--- src/rtl/pdu_gen_multi_if.sv ---
// Stream/metadata input bundle and packet/descriptor write bundle for pdu_gen_multi.
// master drives the payload side of each bundle, slave returns the ready/consume signals.
interface pdu_stream_if #(
  parameter int DATA_W  = 512,
  parameter int DSC_Q_W = 8,
  parameter int PKT_Q_W = 13,
  parameter int EMPTY_W = $clog2(DATA_W/8)
) ();
  logic               in_sop;
  logic               in_eop;
  logic [DATA_W-1:0]  in_data;
  logic [EMPTY_W-1:0] in_empty;
  logic               in_valid;
  logic               in_ready;
  logic               in_meta_valid;
  logic [DSC_Q_W-1:0] in_meta_dsc_q;
  logic [PKT_Q_W-1:0] in_meta_pkt_q;
  logic               in_meta_ready;

  modport master (
    output in_sop, in_eop, in_data, in_empty, in_valid,
    output in_meta_valid, in_meta_dsc_q, in_meta_pkt_q,
    input  in_ready, in_meta_ready
  );

  modport slave (
    input  in_sop, in_eop, in_data, in_empty, in_valid,
    input  in_meta_valid, in_meta_dsc_q, in_meta_pkt_q,
    output in_ready, in_meta_ready
  );
endinterface

interface pdu_wr_if #(
  parameter int DATA_W  = 512,
  parameter int DSC_Q_W = 8,
  parameter int PKT_Q_W = 13
) ();
  logic [DATA_W-1:0]  pkt_wr_data;
  logic               pkt_wr_sop;
  logic               pkt_wr_eop;
  logic               pkt_wr_en;
  logic               pkt_buf_in_ready;
  logic [DSC_Q_W-1:0] dsc_wr_dsc_q;
  logic [PKT_Q_W-1:0] dsc_wr_pkt_q;
  logic [15:0]        dsc_wr_size_bytes;
  logic [15:0]        dsc_wr_size_flits;
  logic               dsc_wr_trunc;
  logic               dsc_wr_en;
  logic               dsc_buf_in_ready;

  modport master (
    output pkt_wr_data, pkt_wr_sop, pkt_wr_eop, pkt_wr_en,
    output dsc_wr_dsc_q, dsc_wr_pkt_q, dsc_wr_size_bytes, dsc_wr_size_flits,
    output dsc_wr_trunc, dsc_wr_en,
    input  pkt_buf_in_ready, dsc_buf_in_ready
  );

  modport slave (
    input  pkt_wr_data, pkt_wr_sop, pkt_wr_eop, pkt_wr_en,
    input  dsc_wr_dsc_q, dsc_wr_pkt_q, dsc_wr_size_bytes, dsc_wr_size_flits,
    input  dsc_wr_trunc, dsc_wr_en,
    output pkt_buf_in_ready, dsc_buf_in_ready
  );
endinterface

--- src/rtl/pdu_gen_multi.sv ---
// Framed RX stream to PCIe packet-buffer flits plus one descriptor per packet,
// with truncation of oversize packets, framing-error recovery and saturating statistics.
module pdu_gen_multi #(
  parameter int DATA_W        = 512,
  parameter int BYTE_SWAP     = 1,
  parameter int MAX_PKT_FLITS = 150,
  parameter int DSC_Q_W       = 8,
  parameter int PKT_Q_W       = 13,
  parameter int CNT_W         = 32
) (
  input  logic             clk,
  input  logic             rst,
  pdu_stream_if.slave      rx,
  pdu_wr_if.master         tx,
  output logic [CNT_W-1:0] stat_pkts,
  output logic [CNT_W-1:0] stat_trunc,
  output logic [CNT_W-1:0] stat_err
);

  localparam int          BYTES_PER_FLIT = DATA_W / 8;
  localparam logic [15:0] FLIT_BYTES     = 16'(BYTES_PER_FLIT);
  localparam logic [15:0] MAX_FLITS      = 16'(MAX_PKT_FLITS);

  if ((DATA_W % 8) != 0 || DATA_W < 16) begin : g_width_chk
    $error("pdu_gen_multi: DATA_W must be a multiple of 8 and at least 16");
  end
  if (MAX_PKT_FLITS < 1 || (MAX_PKT_FLITS * BYTES_PER_FLIT) >= 65536) begin : g_size_chk
    $error("pdu_gen_multi: MAX_PKT_FLITS * DATA_W/8 must fit in 16 bits");
  end

  typedef enum logic [1:0] {
    IDLE    = 2'd0,
    IN_PKT  = 2'd1,
    DISCARD = 2'd2
  } state_t;

  // Reverse byte order so that byte 0 lands in the top byte lane.
  function automatic logic [DATA_W-1:0] swap_bytes(input logic [DATA_W-1:0] d);
    logic [DATA_W-1:0] res;
    res = '0;
    for (int i = 0; i < BYTES_PER_FLIT; i++) begin
      res[i*8 +: 8] = d[(BYTES_PER_FLIT-1-i)*8 +: 8];
    end
    return res;
  endfunction

  // Counters stick at all-ones instead of wrapping.
  function automatic logic [CNT_W-1:0] sat_inc(input logic [CNT_W-1:0] c);
    logic [CNT_W-1:0] res;
    if (&c) begin
      res = c;
    end else begin
      res = c + {{(CNT_W-1){1'b0}}, 1'b1};
    end
    return res;
  endfunction

  state_t             state_r;
  logic [15:0]        flits_r;
  logic [15:0]        bytes_r;
  logic [DATA_W-1:0]  pkt_wr_data_r;
  logic               pkt_wr_sop_r;
  logic               pkt_wr_eop_r;
  logic               pkt_wr_en_r;
  logic [DSC_Q_W-1:0] dsc_wr_dsc_q_r;
  logic [PKT_Q_W-1:0] dsc_wr_pkt_q_r;
  logic [15:0]        dsc_wr_size_bytes_r;
  logic [15:0]        dsc_wr_size_flits_r;
  logic               dsc_wr_trunc_r;
  logic               dsc_wr_en_r;
  logic               meta_ready_r;
  logic [CNT_W-1:0]   stat_pkts_r;
  logic [CNT_W-1:0]   stat_trunc_r;
  logic [CNT_W-1:0]   stat_err_r;

  logic               in_ready_s;
  logic               acc_s;
  logic               start_s;
  logic               cont_s;
  logic               err_s;
  logic               drop_end_s;
  logic               write_s;
  logic               trunc_s;
  logic               finish_s;
  logic [15:0]        new_flits_s;
  logic [15:0]        base_bytes_s;
  logic [15:0]        size_s;
  logic [DATA_W-1:0]  out_data_s;

  assign rx.in_ready         = in_ready_s;
  assign rx.in_meta_ready    = meta_ready_r;
  assign tx.pkt_wr_data      = pkt_wr_data_r;
  assign tx.pkt_wr_sop       = pkt_wr_sop_r;
  assign tx.pkt_wr_eop       = pkt_wr_eop_r;
  assign tx.pkt_wr_en        = pkt_wr_en_r;
  assign tx.dsc_wr_dsc_q     = dsc_wr_dsc_q_r;
  assign tx.dsc_wr_pkt_q     = dsc_wr_pkt_q_r;
  assign tx.dsc_wr_size_bytes = dsc_wr_size_bytes_r;
  assign tx.dsc_wr_size_flits = dsc_wr_size_flits_r;
  assign tx.dsc_wr_trunc     = dsc_wr_trunc_r;
  assign tx.dsc_wr_en        = dsc_wr_en_r;
  assign stat_pkts           = stat_pkts_r;
  assign stat_trunc          = stat_trunc_r;
  assign stat_err            = stat_err_r;

  // Decode the accepted flit into write / finish / truncate / error events.
  always_comb begin
    in_ready_s   = tx.pkt_buf_in_ready & tx.dsc_buf_in_ready;
    acc_s        = rx.in_valid & rx.in_meta_valid & in_ready_s;
    start_s      = 1'b0;
    cont_s       = 1'b0;
    err_s        = 1'b0;
    drop_end_s   = 1'b0;
    case (state_r)
      IDLE: begin
        start_s = acc_s & rx.in_sop;
        err_s   = acc_s & ~rx.in_sop;
      end
      IN_PKT: begin
        // A fresh sop abandons the unfinished packet and restarts on this flit.
        start_s = acc_s & rx.in_sop;
        cont_s  = acc_s & ~rx.in_sop;
        err_s   = acc_s & rx.in_sop;
      end
      DISCARD: begin
        drop_end_s = acc_s & rx.in_eop;
      end
      default: begin
        start_s = 1'b0;
      end
    endcase
    write_s = start_s | cont_s;
    if (start_s) begin
      new_flits_s  = 16'd1;
      base_bytes_s = FLIT_BYTES;
    end else begin
      new_flits_s  = flits_r + 16'd1;
      base_bytes_s = bytes_r + FLIT_BYTES;
    end
    trunc_s  = write_s & ~rx.in_eop & (new_flits_s == MAX_FLITS);
    finish_s = write_s & (rx.in_eop | trunc_s);
    if (trunc_s) begin
      size_s = base_bytes_s;
    end else begin
      size_s = base_bytes_s - 16'(rx.in_empty);
    end
    if (BYTE_SWAP != 0) begin
      out_data_s = swap_bytes(rx.in_data);
    end else begin
      out_data_s = rx.in_data;
    end
  end

  // Packet FSM, running totals, registered write/descriptor outputs and statistics.
  always_ff @(posedge clk) begin
    if (rst) begin
      state_r             <= IDLE;
      flits_r             <= 16'd0;
      bytes_r             <= 16'd0;
      pkt_wr_data_r       <= '0;
      pkt_wr_sop_r        <= 1'b0;
      pkt_wr_eop_r        <= 1'b0;
      pkt_wr_en_r         <= 1'b0;
      dsc_wr_dsc_q_r      <= '0;
      dsc_wr_pkt_q_r      <= '0;
      dsc_wr_size_bytes_r <= 16'd0;
      dsc_wr_size_flits_r <= 16'd0;
      dsc_wr_trunc_r      <= 1'b0;
      dsc_wr_en_r         <= 1'b0;
      meta_ready_r        <= 1'b0;
      stat_pkts_r         <= '0;
      stat_trunc_r        <= '0;
      stat_err_r          <= '0;
    end else begin
      pkt_wr_en_r  <= write_s;
      pkt_wr_sop_r <= start_s;
      pkt_wr_eop_r <= finish_s;
      dsc_wr_en_r  <= finish_s;
      // A truncated packet keeps its metadata until its real eop is drained.
      meta_ready_r <= (finish_s & ~trunc_s) | drop_end_s;
      if (write_s) begin
        pkt_wr_data_r <= out_data_s;
        flits_r       <= new_flits_s;
        bytes_r       <= base_bytes_s;
      end
      if (finish_s) begin
        dsc_wr_dsc_q_r      <= rx.in_meta_dsc_q;
        dsc_wr_pkt_q_r      <= rx.in_meta_pkt_q;
        dsc_wr_size_bytes_r <= size_s;
        dsc_wr_size_flits_r <= new_flits_s;
        dsc_wr_trunc_r      <= trunc_s;
        stat_pkts_r         <= sat_inc(stat_pkts_r);
      end
      if (trunc_s) begin
        stat_trunc_r <= sat_inc(stat_trunc_r);
      end
      if (err_s) begin
        stat_err_r <= sat_inc(stat_err_r);
      end
      case (state_r)
        IDLE, IN_PKT: begin
          if (finish_s) begin
            state_r <= trunc_s ? DISCARD : IDLE;
          end else if (write_s) begin
            state_r <= IN_PKT;
          end else begin
            state_r <= state_r;
          end
        end
        DISCARD: begin
          if (drop_end_s) begin
            state_r <= IDLE;
          end else begin
            state_r <= DISCARD;
          end
        end
        default: begin
          state_r <= IDLE;
        end
      endcase
    end
  end

endmodule

--- src/flat_wrapper.sv ---
// flat-port wrapper written by rule: the top's interface ports become plain ports
module pdu_gen_multi_flat 
#(
  parameter int DATA_W        = 512,
  parameter int BYTE_SWAP     = 1,
  parameter int MAX_PKT_FLITS = 150,
  parameter int DSC_Q_W       = 8,
  parameter int PKT_Q_W       = 13,
  parameter int CNT_W         = 32
)
  (clk, rst, stat_pkts, stat_trunc, stat_err, rx_in_sop, rx_in_eop, rx_in_data, rx_in_empty, rx_in_valid, rx_in_meta_valid, rx_in_meta_dsc_q, rx_in_meta_pkt_q, rx_in_ready, rx_in_meta_ready, tx_pkt_wr_data, tx_pkt_wr_sop, tx_pkt_wr_eop, tx_pkt_wr_en, tx_dsc_wr_dsc_q, tx_dsc_wr_pkt_q, tx_dsc_wr_size_bytes, tx_dsc_wr_size_flits, tx_dsc_wr_trunc, tx_dsc_wr_en, tx_pkt_buf_in_ready, tx_dsc_buf_in_ready);
  pdu_stream_if #(.DATA_W(DATA_W), .DSC_Q_W(DSC_Q_W), .PKT_Q_W(PKT_Q_W)) rx_i ();
  pdu_wr_if #(.DATA_W(DATA_W), .DSC_Q_W(DSC_Q_W), .PKT_Q_W(PKT_Q_W)) tx_i ();
  input  logic clk;
  input  logic rst;
  output logic [CNT_W-1:0] stat_pkts;
  output logic [CNT_W-1:0] stat_trunc;
  output logic [CNT_W-1:0] stat_err;
  input wire logic [$bits(rx_i.in_sop)-1:0] rx_in_sop;
  input wire logic [$bits(rx_i.in_eop)-1:0] rx_in_eop;
  input wire logic [$bits(rx_i.in_data)-1:0] rx_in_data;
  input wire logic [$bits(rx_i.in_empty)-1:0] rx_in_empty;
  input wire logic [$bits(rx_i.in_valid)-1:0] rx_in_valid;
  input wire logic [$bits(rx_i.in_meta_valid)-1:0] rx_in_meta_valid;
  input wire logic [$bits(rx_i.in_meta_dsc_q)-1:0] rx_in_meta_dsc_q;
  input wire logic [$bits(rx_i.in_meta_pkt_q)-1:0] rx_in_meta_pkt_q;
  output wire logic [$bits(rx_i.in_ready)-1:0] rx_in_ready;
  output wire logic [$bits(rx_i.in_meta_ready)-1:0] rx_in_meta_ready;
  output wire logic [$bits(tx_i.pkt_wr_data)-1:0] tx_pkt_wr_data;
  output wire logic [$bits(tx_i.pkt_wr_sop)-1:0] tx_pkt_wr_sop;
  output wire logic [$bits(tx_i.pkt_wr_eop)-1:0] tx_pkt_wr_eop;
  output wire logic [$bits(tx_i.pkt_wr_en)-1:0] tx_pkt_wr_en;
  output wire logic [$bits(tx_i.dsc_wr_dsc_q)-1:0] tx_dsc_wr_dsc_q;
  output wire logic [$bits(tx_i.dsc_wr_pkt_q)-1:0] tx_dsc_wr_pkt_q;
  output wire logic [$bits(tx_i.dsc_wr_size_bytes)-1:0] tx_dsc_wr_size_bytes;
  output wire logic [$bits(tx_i.dsc_wr_size_flits)-1:0] tx_dsc_wr_size_flits;
  output wire logic [$bits(tx_i.dsc_wr_trunc)-1:0] tx_dsc_wr_trunc;
  output wire logic [$bits(tx_i.dsc_wr_en)-1:0] tx_dsc_wr_en;
  input wire logic [$bits(tx_i.pkt_buf_in_ready)-1:0] tx_pkt_buf_in_ready;
  input wire logic [$bits(tx_i.dsc_buf_in_ready)-1:0] tx_dsc_buf_in_ready;
  assign rx_i.in_sop = rx_in_sop;
  assign rx_i.in_eop = rx_in_eop;
  assign rx_i.in_data = rx_in_data;
  assign rx_i.in_empty = rx_in_empty;
  assign rx_i.in_valid = rx_in_valid;
  assign rx_i.in_meta_valid = rx_in_meta_valid;
  assign rx_i.in_meta_dsc_q = rx_in_meta_dsc_q;
  assign rx_i.in_meta_pkt_q = rx_in_meta_pkt_q;
  assign rx_in_ready = rx_i.in_ready;
  assign rx_in_meta_ready = rx_i.in_meta_ready;
  assign tx_pkt_wr_data = tx_i.pkt_wr_data;
  assign tx_pkt_wr_sop = tx_i.pkt_wr_sop;
  assign tx_pkt_wr_eop = tx_i.pkt_wr_eop;
  assign tx_pkt_wr_en = tx_i.pkt_wr_en;
  assign tx_dsc_wr_dsc_q = tx_i.dsc_wr_dsc_q;
  assign tx_dsc_wr_pkt_q = tx_i.dsc_wr_pkt_q;
  assign tx_dsc_wr_size_bytes = tx_i.dsc_wr_size_bytes;
  assign tx_dsc_wr_size_flits = tx_i.dsc_wr_size_flits;
  assign tx_dsc_wr_trunc = tx_i.dsc_wr_trunc;
  assign tx_dsc_wr_en = tx_i.dsc_wr_en;
  assign tx_i.pkt_buf_in_ready = tx_pkt_buf_in_ready;
  assign tx_i.dsc_buf_in_ready = tx_dsc_buf_in_ready;
  pdu_gen_multi #(.DATA_W(DATA_W), .BYTE_SWAP(BYTE_SWAP), .MAX_PKT_FLITS(MAX_PKT_FLITS), .DSC_Q_W(DSC_Q_W), .PKT_Q_W(PKT_Q_W), .CNT_W(CNT_W)) u_core (.clk(clk), .rst(rst), .rx(rx_i), .tx(tx_i), .stat_pkts(stat_pkts), .stat_trunc(stat_trunc), .stat_err(stat_err));
endmodule
--- config.mk ---
export PLATFORM = ihp-sg13g2
export DESIGN_NAME = pdu_gen_multi_flat
export DESIGN_NICKNAME = d
export VERILOG_FILES = /design/src/rtl/pdu_gen_multi_if.sv /design/src/rtl/pdu_gen_multi.sv /design/src/flat_wrapper.sv
export SDC_FILE = /design/constraint.sdc
export NUM_CORES = 1
export LEC_CHECK = 0
export ABC_CLOCK_PERIOD_IN_PS = 2300
export BUFFER_PORTS_ARGS = -buffer_cell sg13g2_buf_2
export CAP_MARGIN = 20
export CELL_PAD_IN_SITES_DETAIL_PLACEMENT = 1
export CELL_PAD_IN_SITES_GLOBAL_PLACEMENT = 1
export CORE_MARGIN = 24
export CORE_UTILIZATION = 40
export DETAILED_ROUTE_END_ITERATION = 8
export GPL_ROUTABILITY_DRIVEN = 1
export GPL_TIMING_DRIVEN = 0
export PLACE_DENSITY_LB_ADDON = 0.1
export SYNTH_ARGS = -nofsm -noshare
export SYNTH_HDL_FRONTEND = slang
export SYNTH_SLANG_ARGS = --single-unit
--- constraint.sdc ---
create_clock -name clk -period 2.3 [get_ports clk]
set_clock_uncertainty 0.1 [all_clocks]
set_input_delay 0 -clock clk [delete_from_list [all_inputs] [get_ports clk]]
set_output_delay 0 -clock clk [all_outputs]
set_load 0.1 [all_outputs]
==> impl_results.md, run 1 <==
- Maximum VDD drop: 11.68 mV
- Worst-margin pin slew: 0.4043 ns
- Kind of critical path: reg -> reg
- # IOs: 1,215
- Seq pwr share: 55.2%
- Initial core utilization: 40.59%
- CTS sink cnt: 700
- Pin count of the biggest net entering global routing: 17
- Critical path startpoint category: flop
- Remaining antenna violation count: 0
- Outcome: finished with violations
- Clock Power Share: 37.3%
- CTS tree: built
- H-tree depth: 4
- Failing checks: fanout limit
- Synth top area cells: dfrbpq_1, nand2_1, a21oi_1, buf_1, nor2_1
- Die Width: 427.5 um
- Area after DPL: 75,260 um^2
- Layout area overhead: 56.13%
- Logic pwr share: 7.5%
- Top sig layer: Metal5
- Max-slew violation total from the final report: 0
- P_sw: 5.525 mW
- Number of global-route vias before repair: 36,745
- Share of cells above drive strength 1: 23.18%
- Pwr Total: 30.23 mW
- Post-synth top area share: 59.54%
- Hold Vio Cnt, Final: 0
- RSZ-0062 raised after global routing: yes
- Leak: 3231 nW
- DRC: 0
- Worst-path maximum fanout: 8
- Max incr delay on CP: 0.23 ns
- Metal3 routed WL: 113,000 um
- Worst-path cell chain: nand2b_1, buf_1, buf_1, nor2_1, buf_2, buf_4, buf_2, buf_2, buf_1, buf_2, nand2_1, a21oi_1
- DR WL/cell: 43.84 um
- Worst path slowest cell: dfrbpq_1
- Clock Latency Late Sink: 0.35 ns
- Pint: 24.70 mW
- Required time worst endpoint: 2.38 ns
- N_taps: 0
- Dpl hpwl: 192,400 um
- Register area share after synthesis: 59.54%
- Biggest area consumer among synthesized cells: dfrbpq_1
- HP Start: rst
- R2R Path End: u_core.tx.pkt_wr_data[198]
- CTS max path bufs: 3
- Top_reg_cell synth: dfrbpq_1
- Arrival @ worst endpoint: 2.36 ns
- Core area: 141,900 um^2
- Worst-case hold path end point: u_core.tx.dsc_wr_size_bytes[5]
- Max-fanout violation count: 1
- Final Cycle Share: 99.52%
- Syn Inst Count: 3,438
- Vias per inst: 6.037
- Sw frac: 18.28%
- CTS root buffer: buf_16
- Synth cell types: 35
- Metal2 wire length: 131,900 um
- Gpl congestion: 0.6634
- Cells on worst reg2reg path: 12
- Mapped Area: 57,600 um^2
- Metal4 routed WL: 27,470 um
- IO Port Bufs: 1,205
- Slew HR: 83.87%
- Vias: 37,816
- Syn. warnings: 1
- Post-synthesis average cell area: 16.75 um^2
- Rows: 99
- Total gr overflow: 0
- Final min period: 2.289 ns
- Achievable clock frequency: 0.4369 GHz
- MaxCap Viol Count: 0
- R2R setup slack: 0.01 ns
- Tot GR Track Use: 17.90%
- Final setup fails: 0
- Initial antenna violation count: 9
- CTS buffer count: 105
- Min-Delay Path Class: in -> reg
- Die Span Y: 427.5 um
- CP Capture Type: flop
- Drt first pass iters: 5
- Initial DRC count: 3,312
- Die ar.: 182,700 um^2
- First-pass GRT wire length: 355,500 um
- Final nets: 6,801
- Hold Path Stages: 4
- Launching point of the worst reg2reg path: u_core.state_r[1]
- Yosys reg bits: 700
- Routed WL: 274,600 um
- Most common cell on crit path: buf_2
- Post-route cell area: 89,930 um^2
- Power per Cell Area: 336.1 nW/um^2
- Reg clk slew, reported paths: 0.03 ns
==> cells in the final DEF (no fill, tap or decap), types with 4 or more instances in the layout <==
| master | instances |
|---|---|
| nor4_1 | 16 |
| nand4_1 | 44 |
| o21ai_1 | 60 |
| a21o_1 | 8 |
| buf_8 | 20 |
| xnor2_1 | 41 |
| mux2_1 | 10 |
| a21oi_1 | 592 |
| nor3_1 | 30 |
| nand2_1 | 1148 |
| and2_1 | 28 |
| inv_1 | 23 |
| xor2_1 | 58 |
| a221oi_1 | 8 |
| nor2b_1 | 25 |
| nor4_2 | 4 |
| nand3_1 | 48 |
| and3_1 | 19 |
| nor2_1 | 161 |
| buf_16 | 114 |
| or3_1 | 14 |
| buf_2 | 1257 |
| buf_4 | 33 |
| nand2b_1 | 9 |
| nor3_2 | 6 |
| dlygate4sd3_1 | 543 |
| tiehi | 700 |
| and4_1 | 19 |
| buf_1 | 486 |
| nand3b_1 | 6 |
| dfrbpq_1 | 697 |
| a22oi_1 | 15 |
==> area by class of cell <==
| class | count | area, um^2 |
|---|---|---|
| antenna | 3 | 16.33 |
| multi-input combinational | 2383 | 20470 |
| clock inverter | 1 | 10.89 |
| fill | 9307 | 51980 |
| buffer | 321 | 2667 |
| timing repair buffer | 2019 | 22130 |
| sequential | 700 | 34300 |
| tie | 700 | 5080 |
| clock buffer | 113 | 5126 |
| inverter | 24 | 132.5 |
==> cells in the mapped netlist (all sizes together), types with 6 or more instances <==
cell type  instances
a21oi            595
buf              330
and3              21
nand2           1150
nor4              20
xnor2             41
mux2              10
nand3b             6
dfrbpq           700
nand4             44
nand2b             9
a221oi             8
nor3              36
and2              29
xor2              58
nand3             48
o21ai             60
inv               24
a21o              10
a22oi             15
nor2b             25
nor2             163
or3               14
and4              19
==> metal layers <==
layer	track usage, %	vias to the layer above
Metal5	0.3106	-
Metal4	3.567	120
Metal3	26.87	2073
Metal2	42.70	18856
Metal1	-	16767
==> power by group through the flow <==
stage               clock, mW  sequential, mW  combinational, mW
floorplan                   0            17.2              0.385
detailed placement          0            16.8               1.44
CTS                      11.0            16.7               2.10
global placement            0            16.8               1.37
finish                   11.3            16.7               2.26
global route             11.6            16.7               2.35
==> timing repair <==
| action | 4_1_cts | 5_1_grt |
|---|---|---|
| pin swaps | 13 | 13 |
| hold buffers | 543 | 0 |
| setup buffers | 21 | 22 |
| gates cloned | 0 | 0 |
| gates resized for setup | 52 | 55 |
| endpoints found under the setup margin | 466 | 492 |
| hold endpoints to repair | 543 | 0 |
==> how the worst max path moves through the flow <==
| stage | start | endpoint | cells after the start |
|---|---|---|---|
| after floorplan | u_core.stat_pkts[15] | u_core.stat_pkts[25] | 14 |
| after global placement | u_core.flits_r[3] | u_core.tx.dsc_wr_size_bytes[14] | 13 |
| after detailed placement | u_core.flits_r[0] | u_core.tx.dsc_wr_size_bytes[14] | 15 |
| after CTS | u_core.state_r[1] | u_core.tx.pkt_wr_data[98] | 13 |
| after global routing | u_core.state_r[1] | u_core.tx.pkt_wr_data[198] | 12 |
| final | u_core.state_r[1] | u_core.tx.pkt_wr_data[198] | 12 |
==> flip-flops by register name (all words and copies together) (netlist names) <==
name,count
u_core.bytes_r,16
u_core.flits_r,16
u_core.rx.in_meta_ready,1
u_core.stat_err,32
u_core.stat_pkts,32
u_core.stat_trunc,32
u_core.state_r,2
u_core.tx.dsc_wr_dsc_q,8
u_core.tx.dsc_wr_pkt_q,13
u_core.tx.dsc_wr_size_bytes,16
u_core.tx.dsc_wr_size_flits,16
u_core.tx.dsc_wr_trunc,1
u_core.tx.pkt_wr_data,512
u_core.tx.pkt_wr_en,1
u_core.tx.pkt_wr_eop,1
u_core.tx.pkt_wr_sop,1
==> stage by stage <==
| stage | setup TNS [ns] | utilization (%) | hold slack, ns | cells | setup slack (ns) |
|---|---|---|---|---|---|
| 5_1_grt | -1.202 | 63.37 | 0.02670 | 6263 | -0.09412 |
| 4_1_cts | -0.0006213 | 63.19 | 0.001652 | 6247 | -0.0006213 |
| 3_3_place_gp | -0.1131 | 51.87 | 0.07077 | 5342 | -0.04732 |
| 2_1_floorplan | 0 | - | 0.005757 | 4137 | 0.09354 |
| 3_5_place_dp | -108.75 | 53.03 | 0.07351 | 5570 | -0.5211 |
| 6_report | 0 | 63.37 | 0.05351 | 6264 | 0.01113 |
==> logic make-up (layout without fill, tap and decap cells) <==
logic type,after synthesis,count (layout),synth area share [%]
xor+xnor,99,99,2.495
mux,10,10,0.3150
simple gates,1586,1586,21.59
buf+inv,354,2478,5.015
flops,700,700,59.54
other cells,1,703,0.01260
compound gates,688,688,11.04
==> critical path: cells and delay by family (launching register included) <==
kind	cells	cell delay, ns
DFF	1	0.23
buffers and inverters	8	1.28
AOI/OAI and AO/OA	1	0.19
and+or+nand+nor	3	0.30
Note: power is estimated with default switching activity, not from simulation.
==> run 2, diff against run 1 <==
CELL_PAD_IN_SITES_DETAIL_PLACEMENT = not set   (was 1)
CELL_PAD_IN_SITES_GLOBAL_PLACEMENT = not set   (was 1)
CORE_AREA = 24 24 393 396   (was not set)
CORE_MARGIN = not set   (was 24)
CORE_UTILIZATION = not set   (was 40)
DIE_AREA = 0 0 417 420   (was not set)
==> impl_results.md, run 2 (same netlist as run 1, synthesis figures left out) <==
- Outcome: finished with violations
- Failing checks: fanout limit
- Final setup fails: 0
- N_taps: 0
- Max-slew violation total from the final report: 0
- First-pass GRT wire length: 300,700 um
- Hold Vio Cnt, Final: 0
- Routed WL: 223,100 um
- Cells on worst reg2reg path: 22
- Total gr overflow: 0
- IO Port Bufs: 1,205
- Initial DRC count: 2,603
- RSZ-0062 raised after global routing: yes
- R2R setup slack: 0.05 ns
- Die ar.: 175,100 um^2
- Layout area overhead: 56.37%
- CP Capture Type: flop
- Dpl cells: 5,570
- Min-Delay Path Class: in -> reg
- Rows: 97
- CTS sink cnt: 700
- Worst path slowest cell: dfrbpq_1
- Number of global-route vias before repair: 33,927
- DR WL/cell: 35.48 um
- Metal2 wire length: 105,100 um
- R2R Path End: u_core.flits_r[4]
- CP delay by family, top: buffers and inverters
- Final Cycle Share: 97.70%
- Setup crit end: u_core.flits_r[4]
- Vias per inst: 5.555
- Gpl congestion: 0.6421
- # IOs: 1,215
- Maximum VDD drop: 16.58 mV
- Launching point of the worst reg2reg path: u_core.flits_r[0]
- CP startpoint: u_core.flits_r[0]
- Required time worst endpoint: 2.41 ns
- Initial core utilization: 42.61%
- Worst path depth: 22
- CP bufs+invs: 16
- CTS buffer count: 105
- CTS root buffer: buf_16
- Arrival @ worst endpoint: 2.36 ns
- Critical path startpoint category: flop
- Pwr Total: 29.77 mW
- Max-fanout violation count: 1
- CTS tree: built
- Remaining antenna violation count: 0
- Metal4 routed WL: 16,950 um
- Finished Layout Cells: 6,288
- Final min period: 2.247 ns
- Core area: 135,200 um^2
- Die Width: 417 um
- MaxCap Viol Count: 0
- Final nets: 6,823
- Most common cell on crit path: buf_1
- Slew HR: 83.73%
- Worst-margin pin slew: 0.4080 ns
- Tot GR Track Use: 15.72%
- Initial antenna violation count: 7
- Reg clk slew, reported paths: 0.03 ns
- Max reg flops: 512
- Power per Cell Area: 330.5 nW/um^2
- Die Span Y: 420 um
- Worst-path maximum fanout: 5
- Vias: 34,928
- Share of cells above drive strength 1: 22.87%
- Achievable clock frequency: 0.4450 GHz
- Pin count of the biggest net entering global routing: 17
- Kind of critical path: reg -> reg
- Dpl hpwl: 175,900 um
- Metal3 routed WL: 99,990 um
- Max incr delay on CP: 0.18 ns
- H-tree depth: 4
- Leak: 3507 nW
- CTS max path bufs: 3
- Most frequent cells in the layout: buf_2, nand2_1, tiehi, dfrbpq_1, a21oi_1
- Worst-path cell chain: and2_2, buf_8, buf_1, buf_1, buf_1, buf_1, buf_1, buf_1, buf_1, buf_1, buf_1, buf_1, buf_1, buf_1, buf_1, buf_1, buf_1, nand2_1, nor2_1, nand2_1, xor2_1, nor2_1
- Clock Latency Late Sink: 0.35 ns
- Drt first pass iters: 5
- Commonest non-fill, non-tap cell in the layout: buf_2
- DRC: 0
[run 2: changes by cell type in the layout (fill, tap and decap cells not counted), moves of 2 or more]
| cell | previous run | this run |
|---|---|---|
| buf_8 | 20 | 22 |
| buf_2 | 1257 | 1247 |
| nor3_2 | 6 | 8 |
| buf_4 | 33 | 25 |
| buf_1 | 486 | 525 |
| nor3_1 | 30 | 28 |
| antennanp | 3 | 5 |
[run 2: per-stage QoR]
| step | setup TNS, ns | hold WS (ns) | setup WS [ns] | util [%] | cell area, um^2 |
|---|---|---|---|---|---|
| global route | -0.2135 | 0.01932 | -0.09678 | 66.63 | 90070 |
| global placement | -0.01104 | 0.06966 | -0.01104 | 54.45 | 73600 |
| detailed placement | -76.81 | 0.07276 | -0.5955 | 55.68 | 75260 |
| floorplan | 0 | 0.005757 | 0.09354 | - | 62670 |
| finish | 0 | 0.06072 | 0.05284 | 66.63 | 90070 |
| CTS | 0 | 0.004510 | 0.0008855 | 66.21 | 89500 |
[run 2: final cells by class]
class,count,area (um^2)
clock buffer,113,5126
timing repair buffer,2040,22230
clock inverter,1,10.89
antenna,5,27.22
inverter,24,132.5
multi-input combinational,2383,20490
fill,6478,45100
buffer,322,2669
tie,700,5080
sequential,700,34300
[run 2: worst min path at each step]
stage          depth (start not counted)            startpoint                        endpoint  slack (ns)
6_report                               5        rx_in_empty[3]  u_core.tx.dsc_wr_size_bytes[3]        0.06
5_1_grt                                4       rx_in_data[410]       u_core.tx.pkt_wr_data[98]        0.02
2_1_floorplan                          2   rx_in_meta_dsc_q[0]       u_core.tx.dsc_wr_dsc_q[0]       0.006
3_5_place_dp                           3        rx_in_data[29]      u_core.tx.pkt_wr_data[485]        0.07
3_3_place_gp                           3  rx_in_meta_pkt_q[10]      u_core.tx.dsc_wr_pkt_q[10]        0.07
4_1_cts                                4       rx_in_data[347]      u_core.tx.pkt_wr_data[163]       0.005
[run 2: report_power, final]
part / switching, mW / total, mW / internal, mW
Combinational: 1.21 / 2.13 / 0.917
Sequential: 0.0390 / 16.7 / 16.6
Clock: 3.82 / 11.0 / 7.13
Total: 5.07 / 29.8 / 24.7
[run 2: layer usage]
metal | vias up | part of all wire, % | GRT usage, %
Metal4 | 44 | 7.6 | 1.761
Metal3 | 1515 | 45 | 25.28
Metal2 | 16542 | 47 | 36.75
Metal1 | 16827 | - | -
Metal5 | - | 0.44 | 0.2220
[run 2: worst reg2reg max path, stage by stage, from the launching register on]
cell	delay [ns]
dfrbpq_1	0.18
and2_2	0.12
buf_8	0.08
buf_1	0.06
buf_1	0.07
buf_1	0.08
buf_1	0.08
buf_1	0.07
buf_1	0.08
buf_1	0.07
buf_1	0.07
buf_1	0.07
buf_1	0.07
buf_1	0.07
buf_1	0.08
buf_1	0.07
buf_1	0.07
buf_1	0.13
nand2_1	0.13
nor2_1	0.12
nand2_1	0.09
xor2_1	0.11
nor2_1	0.06
[run 2: repair_timing]
action | in CTS | in global routing
setup endpoints to repair | 355 | 421
pin swaps | 14 | 20
setup buffers | 23 | 43
hold buffers | 542 | 0
gates resized for setup | 37 | 56
endpoints found under the hold margin | 547 | 0
==> run 3, diff against run 2 <==
CORE_AREA = 20 20 400 403   (was 24 24 393 396)
CTS_BUF_LIST = sg13g2_buf_16   (was not set)
DIE_AREA = 0 0 420 423   (was 0 0 417 420)
GPL_ROUTABILITY_DRIVEN = not set   (was 1)
==> impl_results.md, run 3 (same netlist as run 1, synthesis figures left out) <==
- Core area: 143,500 um^2
- Rows: 100
- Gpl congestion: 0.6663
- Most Crowded Layer GR: Metal2
- Kind of critical path: reg -> reg
- Most common cell on crit path: buf_8
- H-tree depth: 4
- CTS sink cnt: 700
- Worst-path cell chain: buf_8, and2_2, and4_1, buf_8, nand4_1, buf_1, a221oi_1, buf_2, a21o_2, buf_8, nand4_1, buf_4, buf_8, buf_16, nor3_2, mux2_1
- Power per Cell Area: 330.2 nW/um^2
- CTS buffer count: 105
- Initial DRC count: 2,295
- Max-slew violation total from the final report: 0
- Finished Layout Cells: 6,270
- Most frequent cells in the layout: buf_2, nand2_1, tiehi, dfrbpq_1, a21oi_1
- Slew HR: 84.08%
- Initial antenna violation count: 5
- CP Capture Type: flop
- Tot GR Track Use: 15.68%
- Reg clk slew, reported paths: 0.03 ns
- N_taps: 0
- RSZ-0062 raised after global routing: yes
- CTS root buffer: buf_16
- Layout area overhead: 56.79%
- Achievable clock frequency: 0.4396 GHz
- Die Width: 420 um
- Initial core utilization: 40.13%
- Drt first pass iters: 5
- GR Util Metal2: 36.76%
- Leak: 3978 nW
- Die Span Y: 423 um
- Worst path slowest cell: dfrbpq_1
- Arrival @ worst endpoint: 2.40 ns
- CTS max path bufs: 3
- Vias per inst: 5.546
- Cells on worst reg2reg path: 16
- Commonest non-fill, non-tap cell in the layout: buf_2
- CP bufs+invs: 8
- Worst-path maximum fanout: 8
- Max reg flops: 512
- Worst path depth: 16
- R2R setup slack: 0.03 ns
- Min-Delay Path Class: in -> reg
- Dpl hpwl: 179,300 um
- Pin count of the biggest net entering global routing: 17
- # IOs: 1,215
- Hold Path Stages: 5
- Max-fanout violation count: 1
- Total gr overflow: 0
- CP startpoint: u_core.flits_r[1]
- Hold_ws: 0.03555 ns
- Clock Latency Late Sink: 0.35 ns
- Share of cells above drive strength 1: 23.02%
- Hold Vio Cnt, Final: 0
- Final min period: 2.275 ns
- Outcome: finished with violations
- Required time worst endpoint: 2.43 ns
- Max incr delay on CP: 0.19 ns
- DRC: 0
- First-pass GRT wire length: 304,200 um
- Final Cycle Share: 98.89%
- IO Port Bufs: 1,205
- Maximum VDD drop: 55.07 mV
- Metal3 usage: 25.74%
- CTS tree: built
- Post-Route Utilization: 62.93%
- Setup crit end: u_core.stat_pkts[25]
- Layout filler cell count: 7,318
- MaxCap Viol Count: 0
- Die ar.: 177,700 um^2
- Final nets: 6,808
- Worst-margin pin slew: 0.3991 ns
- CP delay by family, top: buffers and inverters
- DR WL/cell: 35.70 um
- GR Util Metal4: 1.310%
- Final setup fails: 0
- Dpl cells: 5,570
- Vias: 34,773
- Routed WL: 223,800 um
- Failing checks: fanout limit
- R2R Path End: u_core.stat_pkts[25]
- Remaining antenna violation count: 0
- Number of global-route vias before repair: 34,093
- Critical path startpoint category: flop
- Launching point of the worst reg2reg path: u_core.flits_r[1]
[run 3: metrics by stage]
| stage | TNS, ns | instance area, um^2 | worst slack, ns | total power [mW] |
|---|---|---|---|---|
| floorplan | 0 | 62670 | 0.09354 | 17.59 |
| global placement | 0 | 73600 | 0.002337 | 18.19 |
| detailed placement | -76.79 | 75260 | -0.5715 | 18.26 |
| CTS | -0.01656 | 89870 | -0.01074 | 29.78 |
| global route | -0.6918 | 90310 | -0.07655 | 30.38 |
| finish | 0 | 90310 | 0.02544 | 29.82 |
[run 3: where the power goes]
group | total (mW) | internal, mW | switching [mW]
clock network | 11.0 | 7.13 | 3.84
logic | 2.16 | 0.932 | 1.23
registers | 16.7 | 16.6 | 0.0386
total | 29.8 | 24.7 | 5.10
[run 3: worst reg2reg max path, stage by stage (launching register included)]
cell and delay, ns:
dfrbpq_1 0.19, buf_8 0.07, and2_2 0.11, and4_1 0.19, buf_8 0.09, nand4_1 0.16, buf_1 0.11, a221oi_1 0.15
buf_2 0.14, a21o_2 0.13, buf_8 0.08, nand4_1 0.11, buf_4 0.12, buf_8 0.08, buf_16 0.07, nor3_2 0.09
mux2_1 0.17
[run 3: worst min-delay path by stage]
stage	slack, ns	endpoint	from
after floorplan	0.006	u_core.tx.dsc_wr_dsc_q[0]	rx_in_meta_dsc_q[0]
after global placement	0.07	u_core.tx.pkt_wr_data[491]	rx_in_data[19]
after detailed placement	0.07	u_core.tx.pkt_wr_data[467]	rx_in_data[43]
after CTS	0.0001	u_core.tx.pkt_wr_data[221]	rx_in_data[293]
after global routing	0.01	u_core.tx.pkt_wr_data[271]	rx_in_data[247]
final	0.04	u_core.tx.dsc_wr_size_bytes[3]	rx_in_empty[3]
[run 3: layout make-up]
type                            instances  area, um^2  share of cell area (%)
Sequential cell                       700       34290                   37.97
Timing Repair Buffer                 2024       22400                   24.80
Multi-Input combinational cell       2383       20520                   22.72
Clock buffer                          113        5126                   5.676
Tie cell                              700        5080                   5.625
Buffer                                323        2743                   3.038
Inverter                               24       130.6                  0.1447
Clock inverter                          1       10.89                 0.01205
Antenna cell                            2       10.89                 0.01205
[run 3: timing repair]
| item | CTS | global route |
|---|---|---|
| hold buffers | 556 | 0 |
| hold endpoints to repair | 546 | 0 |
| setup buffers | 24 | 15 |
| pin swaps | 11 | 18 |
| gates resized for setup | 49 | 70 |
| endpoints found under the setup margin | 345 | 347 |
[run 3: metal layers]
| layer | routed length, um | vias to the layer above |
|---|---|---|
| Metal3 | 102200 | 1294 |
| Metal2 | 107600 | 16630 |
| Metal4 | 13410 | 49 |
| Metal5 | 649 | - |
| Metal1 | - | 16800 |
